### config.mk
export PLATFORM = ihp-sg13g2
export DESIGN_NAME = mem_access_seq
export DESIGN_NICKNAME = d
export VERILOG_FILES = /design/src/rtl/lc3b_types.sv /design/src/rtl/mem_access_seq_lane_align.sv /design/src/rtl/mem_access_seq.sv
export SDC_FILE = /design/constraint.sdc
export NUM_CORES = 1
export LEC_CHECK = 0
export BUFFER_PORTS_ARGS = -buffer_cell sg13g2_buf_4
export CAP_MARGIN = 20
export CORE_ASPECT_RATIO = 0.7
export CORE_MARGIN = 17
export CORE_UTILIZATION = 50
export CTS_CLUSTER_SIZE = 6
export DETAILED_ROUTE_END_ITERATION = 12
export PLACE_DENSITY = 0.81
export SYNTH_ARGS = -nofsm -noshare
export SYNTH_HDL_FRONTEND = slang
export SYNTH_HIERARCHICAL = 1
export SYNTH_SLANG_ARGS = --single-unit
### constraint.sdc
create_clock -name clk -period 3.2 [get_ports clk]
set_input_delay 0.16 -clock clk [delete_from_list [all_inputs] [get_ports clk]]
set_output_delay 0.16 -clock clk [all_outputs]
set_load 0.03 [all_outputs]
### src/rtl/lc3b_types.sv
// Shared LC-3b types: MEM-stage access sequencer state encoding and default
// sizing constants for the data port.
package lc3b_types;

    localparam int MEM_SEQ_WIDTH        = 16;
    localparam int MEM_SEQ_MAX_INDIRECT = 1;

    typedef enum logic [2:0] {
        IDLE,
        PTR,
        GAP,
        DATA,
        DONE
    } mem_seq_state_t;

endpackage

### src/rtl/mem_access_seq_lane_align.sv
// Byte-lane steering for the data port: write mask, replicated store byte and
// zero-extended load byte for the lane selected by the low address bits.
module mem_lane_align #(
    parameter int WIDTH = 16,
    localparam int LANES  = WIDTH / 8,
    localparam int LANE_W = $clog2(LANES)
) (
    input  logic [LANE_W-1:0] lane,
    input  logic              byte_acc,
    input  logic [WIDTH-1:0]  req_wdata,
    input  logic [WIDTH-1:0]  mem_rdata,
    output logic [LANES-1:0]  wmask,
    output logic [WIDTH-1:0]  wdata_rep,
    output logic [WIDTH-1:0]  rdata_ext
);

    // NOTE: every output gets a default before any branch so no latch is inferred.
    always_comb begin
        wmask     = '1;
        wdata_rep = req_wdata;
        rdata_ext = mem_rdata;
        if (byte_acc) begin
            wmask     = '0;
            rdata_ext = '0;
            for (int i = 0; i < LANES; i++) begin
                wdata_rep[i*8 +: 8] = req_wdata[7:0];
                if (lane == LANE_W'(i)) begin
                    wmask[i]       = 1'b1;
                    rdata_ext[7:0] = mem_rdata[i*8 +: 8];
                end
            end
        end
    end

endmodule

### src/rtl/mem_access_seq.sv
// MEM-stage data-port sequencer: optional pointer dereference chain, then one
// word or byte access, with the pipeline stall derived from state and request.
module mem_access_seq
    import lc3b_types::*;
#(
    parameter int WIDTH        = MEM_SEQ_WIDTH,
    parameter int ADDR_W       = 16,
    parameter int MAX_INDIRECT = MEM_SEQ_MAX_INDIRECT,
    localparam int LANES = WIDTH / 8,
    localparam int LVL_W = $clog2(MAX_INDIRECT + 1)
) (
    input  logic              clk,
    input  logic              rst_n,
    input  logic              req_valid,
    input  logic              req_read,
    input  logic              req_write,
    input  logic              req_byte,
    input  logic [LVL_W-1:0]  req_levels,
    input  logic [ADDR_W-1:0] req_addr,
    input  logic [WIDTH-1:0]  req_wdata,
    input  logic              advance,
    input  logic              mem_resp,
    input  logic [WIDTH-1:0]  mem_rdata,
    output logic              mem_read,
    output logic              mem_write,
    output logic [ADDR_W-1:0] mem_address,
    output logic [WIDTH-1:0]  mem_wdata,
    output logic [LANES-1:0]  mem_wmask,
    output logic [WIDTH-1:0]  rdata,
    output logic [ADDR_W-1:0] final_addr,
    output logic              stall
);

    localparam int LANE_W = $clog2(LANES);
    localparam logic [LVL_W-1:0] LVL_MAX = LVL_W'(MAX_INDIRECT);

    mem_seq_state_t    state_q, state_d;
    logic [ADDR_W-1:0] addr_q, addr_d;
    logic [LVL_W-1:0]  lvl_q, lvl_d;
    logic              write_q, write_d;
    logic              byte_q, byte_d;
    logic [WIDTH-1:0]  wdata_q, wdata_d;
    logic [WIDTH-1:0]  rdata_q, rdata_d;

    logic              live;
    logic [LANES-1:0]  align_wmask;
    logic [WIDTH-1:0]  align_wdata;
    logic [WIDTH-1:0]  align_rdata;

    assign live  = req_valid & (req_read | req_write);
    assign stall = live & (state_q != DONE);

    mem_lane_align #(.WIDTH(WIDTH)) u_align (
        .lane      (addr_q[LANE_W-1:0]),
        .byte_acc  (byte_q),
        .req_wdata (wdata_q),
        .mem_rdata (mem_rdata),
        .wmask     (align_wmask),
        .wdata_rep (align_wdata),
        .rdata_ext (align_rdata)
    );

    always_comb begin
        state_d = state_q;
        addr_d  = addr_q;
        lvl_d   = lvl_q;
        write_d = write_q;
        byte_d  = byte_q;
        wdata_d = wdata_q;
        rdata_d = rdata_q;
        case (state_q)
            IDLE: begin
                if (live) begin
                    addr_d  = req_addr;
                    lvl_d   = (req_levels > LVL_MAX) ? LVL_MAX : req_levels;
                    write_d = req_write;
                    byte_d  = req_byte;
                    wdata_d = req_wdata;
                    state_d = (req_levels != '0) ? PTR : DATA;
                end
            end
            PTR: begin
                if (mem_resp) begin
                    addr_d  = mem_rdata[ADDR_W-1:0];
                    lvl_d   = lvl_q - LVL_W'(1);
                    state_d = req_valid ? GAP : IDLE;
                end
            end
            GAP: begin
                // A flush here has no handshake outstanding, so drop straight away.
                if (!req_valid)        state_d = IDLE;
                else if (lvl_q != '0)  state_d = PTR;
                else                   state_d = DATA;
            end
            DATA: begin
                if (mem_resp) begin
                    if (req_valid) begin
                        if (!write_q) rdata_d = align_rdata;
                        state_d = DONE;
                    end else begin
                        state_d = IDLE;
                    end
                end
            end
            DONE: begin
                if (advance) state_d = IDLE;
            end
            default: state_d = IDLE;
        endcase
    end

    // Port strobes depend only on registered state so mem_resp never loops back.
    always_comb begin
        mem_read    = 1'b0;
        mem_write   = 1'b0;
        mem_address = '0;
        mem_wmask   = '0;
        mem_wdata   = '0;
        case (state_q)
            PTR: begin
                mem_read    = 1'b1;
                mem_address = addr_q;
            end
            DATA: begin
                mem_read    = ~write_q;
                mem_write   = write_q;
                mem_address = addr_q;
                mem_wmask   = align_wmask;
                mem_wdata   = align_wdata;
            end
            default: ;
        endcase
    end

    // NOTE: sequential state uses non-blocking assignments and every register,
    // data holding registers included, is cleared by the asynchronous reset.
    always_ff @(posedge clk or negedge rst_n) begin
        if (!rst_n) begin
            state_q <= IDLE;
            addr_q  <= '0;
            lvl_q   <= '0;
            write_q <= 1'b0;
            byte_q  <= 1'b0;
            wdata_q <= '0;
            rdata_q <= '0;
        end else begin
            state_q <= state_d;
            addr_q  <= addr_d;
            lvl_q   <= lvl_d;
            write_q <= write_d;
            byte_q  <= byte_d;
            wdata_q <= wdata_d;
            rdata_q <= rdata_d;
        end
    end

    assign rdata      = rdata_q;
    assign final_addr = addr_q;

endmodule

==> metrics.md, run 1 <==
| Metric | Value |
|---|---|
| Total Die Area | about 19000 um2 |
| Mapped cell area | around 5400 um2 |
| Fin worst setup slack | 1670 ps |
| CTS clk-pin slew, worst paths | 50 ps |
| Dpl ws | around 1700 ps |
| ANT nets after route | 0 |
| Syn Nets | 346 |
| First-pass GRT wire length | 18.5 mm |
| Clock power frac | 7.8% |
| Worst skew pair latency | 230 ps |
| Pleak | roughly 250 nW |
| Launch point of the worst path | state_q[0] |
| Well tap count | 0 |
| Setup TNS Final | 0 ps |
| Critical Path RT | 3040 ps |
| Worst Max-Slew Pin Slew | 360 ps |
| Top cell type's share of synthesized area | 48.9% |
| #FFs+latches synth | 54 |
| Clock Path Buffers | 2 |
| Vias/cell | ~5.7 |
| WP data arrival | 1370 ps |
| Synthesized instance count | 289 |
| CP Launch Type | flip-flop |
| GRT Overall Usage | about 8.8% |
| Switching pwr | roughly 0.96 mW |
| Final Power | 3.07 mW |
| H-tree levels | 3 |
| Register area share after synthesis | 48.9% |
| TritonCTS clock tree | built |
| Wirelength per Cell | 28.8 um |
| Resize count post-CTS | 0 |
| Hold Slack | 94.5 ps |
| Ant diodes | 0 |
| Crit-path slowest cell | dfrbpq_1 |
| Cts-stage hold buffer count | 0 |
| Pre-antenna DRT Iters | 4 |
| Hpwl dp | 10.6 mm |
| Max Fanout on Critical Path | 8 |
| Comb power frac | between 40% and 50% |
| I/O pins | between 100 and 150 |
| Rel. slew slack | 85.6% |
| Internal power | 2.11 mW |
| Area growth syn-to-layout | 33.8% |
| Postcts setup bufs | 0 |
| Vias in the first global route | about 2700 |
| Largest net degree at the start of global routing | 9 |
| Max-fanout violation count | 0 |
| Fmax | 652 MHz |
| Total grt overflow | 0 |
| Peak supply drop | 5.15 mV |
| Status | finished clean |
| Cell Pwr Density | roughly 420 nW/um2 |
| Endpoints failing hold | 0 |
| Worst Setup Path Type | reg -> out |
| Sequential share of power | 47.6% |
| CTS root buf | buf_4 |
| Slowest stage delay, CP | 230 ps |
| Synth Area per Inst | 18.7 um2 |
| Crit end category | output pin |
| Filler instances | 492 |
| Yosys warning count | 4 |
| Sw frac | 31.2% |
| Placeable core region | 10300 um2 |
| Total Nets Final | roughly 490 |
| Routed wire length | 12.4 mm |
| Area leader, netlist | dfrbpq_1 |
| CP cell instances | buf_1 > inv_1 > nor3_2 > buf_1 > and2_1 > buf_4 |
| Hold Startpoint | advance |
| Fin util | 70.2% |
| Fin. max-slew vios | 0 |
| FF-to-FF Start | state_q[2] |
| Clock sinks | 54 |
| Share of cells above drive strength 1 | 34.2% |
| Min Tclk post-route | 1530 ps |
| Vias | roughly 2400 |
| Synth area leaders | dfrbpq_1 (49%), mux2_1 (20%), nor2b_1 (4.2%), inv_1 (3.6%), a22oi_1 (3.4%) |
| Library cells used by synthesis | 27 |
| Final Cycle Share | 47.9% |
| Setup repair after global routing missed its margin | false |
| Drt drc | 0 |
| Row count | 22 |
| Die height | roughly 120 um |
| Setup violators final | 0 |
| Die X | 158 um |
| Number of port buffers | ~130 |
| Initial antenna violation count | 0 |
| Hold Crit Class | in -> reg |
| Maxcap violations | 0 |
| Placer congestion estimate | 0.517 |
| Initial DRC count | 91 |
| Skew final | approximately 7.9 ps |
| Initial core utilization | 52.5% |
| Cell mode on critical path | buf_1 |
| CTS Buf Count | 9 |
worst max-delay path, delay by kind of cell, from the launching register on:
kind	cells	cell delay [ps]
buf+inv	4	590
simple gates	2	330
flops	1	230
layer usage:
layer / share of wire [%] / routed length, um / vias to the layer above / global-route usage, %
Metal1: - / - / 1270 / -
Metal2: 56 / 6880 / 1148 / 21.8
Metal3: 43 / 5330 / 27 / 14.2
Metal4: 1.5 / 183 / 0 / 0
Metal5: 0 / 0 / - / 0
cell type report:
type	count	area (um2)	share of cell area [%]
clock buffer	9	131	1.81
clock inverter	2	10.9	0.151
inverter	36	196	2.71
multi-input combinational	175	2220	30.7
sequential	54	2650	36.6
timing repair buffer	154	2020	28.0
layout by cell type (no fill, tap or decap):
cell | netlist | layout
buf_4 | 3 | 134
inv_1 | 36 | 38
nor3_2 | 1 | 1
nand2_1 | 2 | 2
and2_1 | 18 | 18
buf_1 | 13 | 29
a221oi_1 | 1 | 1
mux2_2 | 6 | 6
a21oi_1 | 3 | 3
nor2b_2 | 1 | 1
nand3_1 | 2 | 2
nand4_1 | 1 | 1
nor3_1 | 1 | 1
nor2_1 | 18 | 18
nor2_2 | 2 | 2
a21oi_2 | 1 | 1
nand2_2 | 2 | 2
nor2b_1 | 25 | 25
o21ai_1 | 7 | 7
or2_1 | 2 | 2
a22oi_1 | 17 | 17
dfrbpq_1 | 54 | 54
mux2_1 | 60 | 60
nand2b_1 | 5 | 5
state kept, by name (all words and copies together) (netlist names):
name        flops
byte_q          1
lvl_q           1
write_q         1
rdata          16
wdata_q        16
final_addr     16
state_q         3
metrics by stage:
step	area [um2]	cells
3_5_place_dp	7090	419
3_3_place_gp	7090	419
5_1_grt	7230	430
4_1_cts	7230	430
2_1_floorplan	5410	289
6_report	7230	430
worst paths after layout:
path | cells after the start | endpoint | slack (ps)
setup / recovery | 6 | mem_wdata[14] | 1670
hold / removal | 2 | state_q[2] | 90
hold reg to reg | 2 | lvl_q | 310
min in group asynchronous | 1 | rdata[1] | 110
setup reg to reg | 6 | final_addr[11] | 1680
max in group asynchronous | 5 | byte_q | 2210
power by group through the flow:
stage | combinational (mW) | clock, mW | sequential [mW]
final | 1.37 | 0.241 | 1.46
after CTS | 1.38 | 0.246 | 1.47
after detailed placement | 1.37 | 0 | 1.48
after global placement | 1.36 | 0 | 1.47
after global routing | 1.46 | 0.269 | 1.49
after floorplan | 0.771 | 0 | 1.60
cell usage after synthesis:
cell / count
mux2_1: 60
nand2_2: 2
nor2_2: 2
and2_1: 18
a221oi_1: 1
nand2b_1: 5
o21ai_1: 7
nand3_1: 2
a22oi_1: 17
buf_2: 2
nor2b_2: 1
mux2_2: 6
inv_1: 36
dfrbpq_1: 54
nor2b_1: 25
a21oi_2: 1
nand2_1: 2
or2_1: 2
nor3_2: 1
a21oi_1: 3
buf_16: 2
nor3_1: 1
nor2_1: 18
buf_8: 4
nand4_1: 1
buf_1: 13
buf_4: 3
cells by family after synthesis:
kind of cell    share of synthesized area, %
flops                                   48.9
simple gates                            13.1
buf+inv                                 9.94
mux                                     22.4
compound gates                          5.63
No activity file was read; power rests on OpenSTA's default activity.
==> inputs of run 2 (changes only) <==
==> constraint.sdc (replaced) <==
create_clock -name clk -period 1.55 [get_ports clk]
set_input_delay 0.0775 -clock clk [delete_from_list [all_inputs] [get_ports clk]]
set_output_delay 0.0775 -clock clk [all_outputs]
set_load 0.03 [all_outputs]
==> run 2 against run 1 <==
Combinational power increased by 110%; cell area increased by 1.2%; first-iteration DRC count increased by 74%; critical endpoint is now mem_wdata[11].
==> metrics.md, run 2 (synthesis results as in run 1) <==
| Metric | Value |
|---|---|
| Pleak | 249 nW (was 252 nW) |
| Clock power frac | 8.0% (was 7.8%) |
| CTS clk-pin slew, worst paths | 50 ps (about the same) |
| Length of routed wiring on Metal2 | 7.06 mm (was 6.88 mm) |
| Max-fanout violation count | 0 (unchanged) |
| ANT nets after route | 0 (unchanged) |
| Row count | 22 (unchanged) |
| Metal4 WL | 205 um (was 183 um) |
| Drt drc | 0 (unchanged) |
| CP Launch Type | flip-flop (unchanged) |
| Hold Crit Class | in -> reg (unchanged) |
| Number of port buffers | 125 (unchanged) |
| WP data arrival | 1330 ps (was 1370 ps) |
| Maxcap violations | 0 (unchanged) |
| Fin area | 7320 um2 (was 7230 um2) |
| H-tree levels | 3 (unchanged) |
| Sequential share of power | 47.6% (about the same) |
| Worst Setup Path Type | reg -> out (unchanged) |
| Setup violators final | 0 (unchanged) |
| TritonCTS clock tree | built (unchanged) |
| DP Area | 7110 um2 (was 7090 um2) |
| Largest net degree at the start of global routing | 9 (unchanged) |
| Area growth syn-to-layout | 35.4% (was 33.8%) |
| Pre-antenna DRT Iters | 4 (unchanged) |
| Status | finished clean (unchanged) |
| Multi-input logic area | 2220 um2 (unchanged) |
| Peak supply drop | 13.1 mV (was 5.15 mV) |
| Cell Pwr Density | 869 nW/um2 (was 425 nW/um2) |
| Total Nets Final | 494 (was 487) |
| GRT Overall Usage | 9.05% (was 8.78%) |
| Initial antenna violation count | 0 (unchanged) |
| Worst Max-Slew Pin Slew | 319 ps (was 360 ps) |
| Setup TNS Final | 0 ps (unchanged) |
| Crit end category | output pin (unchanged) |
| Commonest non-fill, non-tap cell in the layout | buf_4 (unchanged) |
| Rel. slew slack | 87.3% (was 85.6%) |
| First-pass GRT wire length | 18.9 mm (was 18.5 mm) |
| Clock sinks | 54 (unchanged) |
| Max Fanout on Critical Path | 8 (unchanged) |
| I/O pins | 126 (unchanged) |
| Ant diodes | 0 (unchanged) |
| Sw frac | 31.2% (about the same) |
| CTS root buf | buf_4 (unchanged) |
| Endpoints failing hold | 0 (unchanged) |
| Filler instances | 476 (was 492) |
| Well tap count | 0 (unchanged) |
| Metal3 WL post-DR | 5.32 mm (was 5.33 mm) |
| Internal power | 4.37 mW (was 2.11 mW) |
| Min Tclk post-route | 1410 ps |
| Die height | 121 um (unchanged) |
| Skew final | 7.13 ps (was 7.87 ps) |
| Comb power frac | 44.4% (was 44.5%) |
| Critical Path RT | 1470 ps (was 3040 ps) |
| Sequential cell area | 2650 um2 (unchanged) |
| Initial DRC count | 158 (was 91) |
| Vias | 2428 (was 2445) |
| Fin. max-slew vios | 0 (unchanged) |
| Hpwl dp | 10.6 mm (about the same) |
| Routed wire length | 12.6 mm (was 12.4 mm) |
| Final Cycle Share | 90.8% |
| Placeable core region | 10300 um2 (unchanged) |
| Switching pwr | 1.99 mW (was 0.959 mW) |
| Commonest non-fill, non-tap cells in the layout | buf_4 (135), mux2_1 (60), dfrbpq_1 (54), inv_1 (38), buf_1 (30) (was buf_4 (134), mux2_1 (60), dfrbpq_1 (54), inv_1 (38), buf_1 (29)) |
| Total grt overflow | 0 (unchanged) |
| Clock Path Buffers | 2 (unchanged) |
| Initial core utilization | 52.5% (unchanged) |
| Wirelength per Cell | 28.8 um (about the same) |
| Worst skew pair latency | 240 ps (was 230 ps) |
| Fmax | around 700 MHz |
| Vias/cell | 5.56 (was 5.69) |
| Placer congestion estimate | 0.523 (was 0.517) |
| CTS Buf Count | 9 (unchanged) |
| Die X | 158 um (unchanged) |
| Share of cells above drive strength 1 | 34.3% (was 34.2%) |
| Total Die Area | 19100 um2 (unchanged) |
| Vias in the first global route | 2694 (was 2655) |
-- run 2: changes by cell type in the layout (fill, tap and decap cells not counted), sizes merged --
cell | previous run | this run
buf | 163 | 167
dlygate4sd3 | 0 | 3
-- run 2: through the flow --
step                      worst slack [ps]  std cells  power, mW  utilization [%]  hold slack (ps)
after floorplan                        482        289       4.90                -              159
after global placement                 387        421       5.83             69.1              240
after detailed placement               323        421       5.89             69.1              258
after CTS                             82.0        433       6.39             70.6             16.3
after global routing                 -8.26        437       6.68             71.1            0.743
final                                  142        437       6.36             71.1             28.9
-- run 2: critical path, cell delays in order (launching register included) --
cell	delay [ps]
dfrbpq_1	210
buf_1	170
inv_1	110
nor3_2	200
buf_1	170
and2_1	120
buf_4	110
-- run 2: per-layer routing --
metal	GRT usage, %	up-vias	part of all wire (%)
Metal1	-	1281	-
Metal2	23.0	1118	56
Metal3	14.2	29	42
Metal4	0	0	1.6
Metal5	0	-	0
-- run 2: timing repair --
item,in CTS,in global routing
setup endpoints to repair,0,14
hold buffers,1,2
hold endpoints to repair,1,2
gates resized for setup,0,1
setup buffers,0,2
-- run 2: final timing paths --
path | cells after the start | end | startpoint | slack [ps]
setup / recovery | 6 | mem_wdata[11] | state_q[0] | 140
hold / removal | 2 | wdata_q[10] | req_wdata[10] | 30
setup reg to reg | 5 | final_addr[12] | state_q[2] | 300
hold reg to reg | 2 | lvl_q | lvl_q | 320
max in group asynchronous | 3 | wdata_q[1] | rst_n | 950
min in group asynchronous | 1 | rdata[2] | rst_n | 50
-- run 2: power by group through the flow --
stage / clock, mW / combinational [mW] / sequential (mW)
2_1_floorplan: 0 / 1.59 / 3.31
3_5_place_dp: 0 / 2.83 / 3.06
6_report: 0.508 / 2.82 / 3.03
4_1_cts: 0.519 / 2.84 / 3.03
5_1_grt: 0.569 / 3.02 / 3.09
3_3_place_gp: 0 / 2.79 / 3.04
-- run 2: final cells by class --
| cell class | instances | share of cell area [%] |
|---|---|---|
| Sequential cell | 54 | 36.1 |
| Multi-Input combinational cell | 175 | 30.4 |
| Timing Repair Buffer | 161 | 28.9 |
| Inverter | 36 | 2.68 |
| Clock buffer | 9 | 1.78 |
| Clock inverter | 2 | 0.149 |
==> inputs of run 3 (changes only) <==
--- a/config.mk
+++ b/config.mk
@@ -9,10 +9,10 @@
 export CAP_MARGIN = 20
 export CORE_ASPECT_RATIO = 0.7
 export CORE_MARGIN = 17
-export CORE_UTILIZATION = 50
+export CORE_UTILIZATION = 46
 export CTS_CLUSTER_SIZE = 6
 export DETAILED_ROUTE_END_ITERATION = 12
-export PLACE_DENSITY = 0.81
+export PLACE_DENSITY = 0.78
 export SYNTH_ARGS = -nofsm -noshare
 export SYNTH_HDL_FRONTEND = slang
 export SYNTH_HIERARCHICAL = 1
==> constraint.sdc (replaced) <==
create_clock -name clk -period 1.1 [get_ports clk]
set_input_delay 0.055 -clock clk [delete_from_list [all_inputs] [get_ports clk]]
set_output_delay 0.055 -clock clk [all_outputs]
set_load 0.03 [all_outputs]
==> run 3 against run 2 <==
The run now ends with setup timing unresolved; critical endpoint is now mem_wdata[13]; sequential share of layout area down 2.9 points; utilization down 0.051 points; critical path type unchanged; clock power up 41%.
==> metrics.md, run 3 (synthesis results as in run 1) <==
| Metric | Value |
|---|---|
| Status | finished with violations (was finished clean) |
| Failing checks | setup timing |
| Busiest grt layer | Metal2 (unchanged) |
| Well tap count | 0 (unchanged) |
| Die height | 125 um (was 121 um) |
| Metal3 usage | 14.0% (was 14.2%) |
| Total Die Area | 20400 um2 (was 19100 um2) |
| Metal4 Use GR | 0% (unchanged) |
| Pleak | 283 nW (was 249 nW) |
| Max-fanout violation count | 0 (unchanged) |
| Total Nets Final | 520 (was 494) |
| Vias/cell | 5.61 (was 5.56) |
| Setup violators final | 5 (was 0) |
| Row count | 23 (was 22) |
| Initial antenna violation count | 0 (unchanged) |
| Pre-antenna DRT Iters | 4 (unchanged) |
| Min Tclk post-route | 1110 ps |
| Clock sinks | 54 (unchanged) |
| Routed wire length | 13.4 mm (was 12.6 mm) |
| CTS root buf | buf_4 (unchanged) |
| ANT nets after route | 0 (unchanged) |
| First-pass GRT wire length | 19.5 mm (was 18.9 mm) |
| Wirelength per Cell | 29.0 um (was 28.8 um) |
| Metal2 GRT Util | 20.8% (was 23.0%) |
| Initial DRC count | 136 (was 158) |
| Largest net degree at the start of global routing | 9 (unchanged) |
| Fin. max-slew vios | 0 (unchanged) |
| Final Cycle Share | 101% |
| Hpwl dp | 10.7 mm (was 10.6 mm) |
| Hold Crit Class | in -> reg (unchanged) |
| Initial core utilization | 48.1% (was 52.5%) |
| Rel. slew slack | 91.7% (was 87.3%) |
| CP top delay family | buffers and inverters (unchanged) |
| CP cell instances | buf_8 > nor3_2 > buf_1 > and2_1 > buf_4 (was buf_1 > inv_1 > nor3_2 > buf_1 > and2_1 > buf_4) |
| Skew final | 5.10 ps (was 7.13 ps) |
| Clock power frac | 7.5% (was 8.0%) |
| Sequential share of power | 45.1% (was 47.6%) |
| CP Launch Type | flip-flop (unchanged) |
| Total grt overflow | 0 (unchanged) |
| Vias in the first global route | 2786 (was 2694) |
| Endpoints failing hold | 0 (unchanged) |
| Setup repair after global routing missed its margin | true |
| Number of port buffers | 125 (unchanged) |
| Area growth syn-to-layout | 47.5% (was 35.4%) |
| TritonCTS clock tree | built (unchanged) |
| Worst Setup Path Type | reg -> out (unchanged) |
| Comb power frac | 47.3% (was 44.4%) |
| Cell Pwr Density | 1190 nW/um2 (was 869 nW/um2) |
| Max Fanout on Critical Path | 4 (was 8) |
| Commonest non-fill, non-tap cells in the layout | buf_4 (125), mux2_1 (60), dfrbpq_1 (50), inv_1 (37), nor2b_1 (25) (was buf_4 (135), mux2_1 (60), dfrbpq_1 (54), inv_1 (38), buf_1 (30)) |
| Ant diodes | 0 (unchanged) |
| Dpl ws | 36.1 ps (was 323 ps) |
| Crit end category | output pin (unchanged) |
| CTS Buf Count | 9 (unchanged) |
| Sw frac | 31.2% (about the same) |
| CTS clk-pin slew, worst paths | 50 ps (about the same) |
| I/O pins | 126 (unchanged) |
| Share of cells above drive strength 1 | 41.7% (was 34.3%) |
| Clock Path Buffers | 2 (unchanged) |
| Fin worst setup slack | -7.38 ps (was 142 ps) |
| Placer congestion estimate | 0.517 (was 0.523) |
| Internal power | 6.52 mW (was 4.37 mW) |
| Maxcap violations | 0 (unchanged) |
| Slowest stage delay, CP | 200 ps (was 210 ps) |
| Die X | 164 um (was 158 um) |
| Crit-path slowest cell | dfrbpq_2 (was dfrbpq_1) |
| Peak supply drop | 17.7 mV (was 13.1 mV) |
| Buf+Inv Stages, Crit Path | 3 (was 4) |
| Switching pwr | 2.95 mW (was 1.99 mW) |
| H-tree levels | 3 (unchanged) |
| Commonest non-fill, non-tap cell in the layout | buf_4 (unchanged) |
| Critical Path RT | 1040 ps (was 1470 ps) |
| Worst skew pair latency | 230 ps (was 240 ps) |
| GRT Overall Usage | 8.53% (was 9.05%) |
| Worst Max-Slew Pin Slew | 209 ps (was 319 ps) |
| Hold Slack | 13.3 ps (was 28.9 ps) |
| Setup TNS Final | -17.3 ps (was 0 ps) |
| Fmax | 903 MHz |
| Drt drc | 0 (unchanged) |
| Vias | 2599 (was 2428) |
| WP data arrival | 1050 ps (was 1330 ps) |
| Placeable core region | 11200 um2 (was 10300 um2) |
[run 3: final cells by class]
type,instances,area (um2)
inverters,36,198
multi-input cells,175,2280
repair buffers,187,2700
fillers,509,3250
clock inverters,2,10.9
clock buffers,9,131
flip-flops and latches,54,2650
[run 3: power groups by stage]
stage | clock (mW) | combinational [mW] | sequential [mW]
5_1_grt | 0.791 | 4.77 | 4.35
3_3_place_gp | 0 | 4.03 | 4.28
3_5_place_dp | 0 | 4.09 | 4.30
2_1_floorplan | 0 | 2.24 | 4.66
4_1_cts | 0.727 | 4.23 | 4.27
6_report | 0.714 | 4.48 | 4.27
[run 3: layer usage]
metal   vias up  routed length, um  part of all wire (%)
Metal1     1341                  -                     -
Metal2     1218               7540                    56
Metal3       38               5670                    42
Metal4        2                192                   1.4
Metal5        -                 16                  0.12
[run 3: metrics by stage]
step                util (%)  total power, mW  instances  cell area, um2
floorplan                  -             6.90        289            5410
global placement        64.6             8.32        428            7250
detailed placement      64.6             8.40        428            7250
CTS                     67.6             9.23        449            7590
global route            71.0             9.91        463            7970
finish                  71.0             9.47        463            7970
[run 3: path summary, 6_finish.rpt]
check                                end  cells past startpoint    startpoint  slack (ps)
setup / recovery           mem_wdata[13]                      5    state_q[2]          -7
hold / removal                wdata_q[4]                      2  req_wdata[4]          10
setup reg to reg           final_addr[1]                      7    state_q[2]          10
hold reg to reg                    lvl_q                      2         lvl_q         320
max in group asynchronous  final_addr[6]                      4         rst_n         310
min in group asynchronous     wdata_q[0]                      2         rst_n         380
[run 3: repair_timing]
action,4_1_cts,5_1_grt
endpoints found under the setup margin,31,71
pin swaps,4,7
setup buffers,6,4
hold buffers,4,11
gates cloned,0,0
hold endpoints to repair,4,13
gates resized for setup,20,32
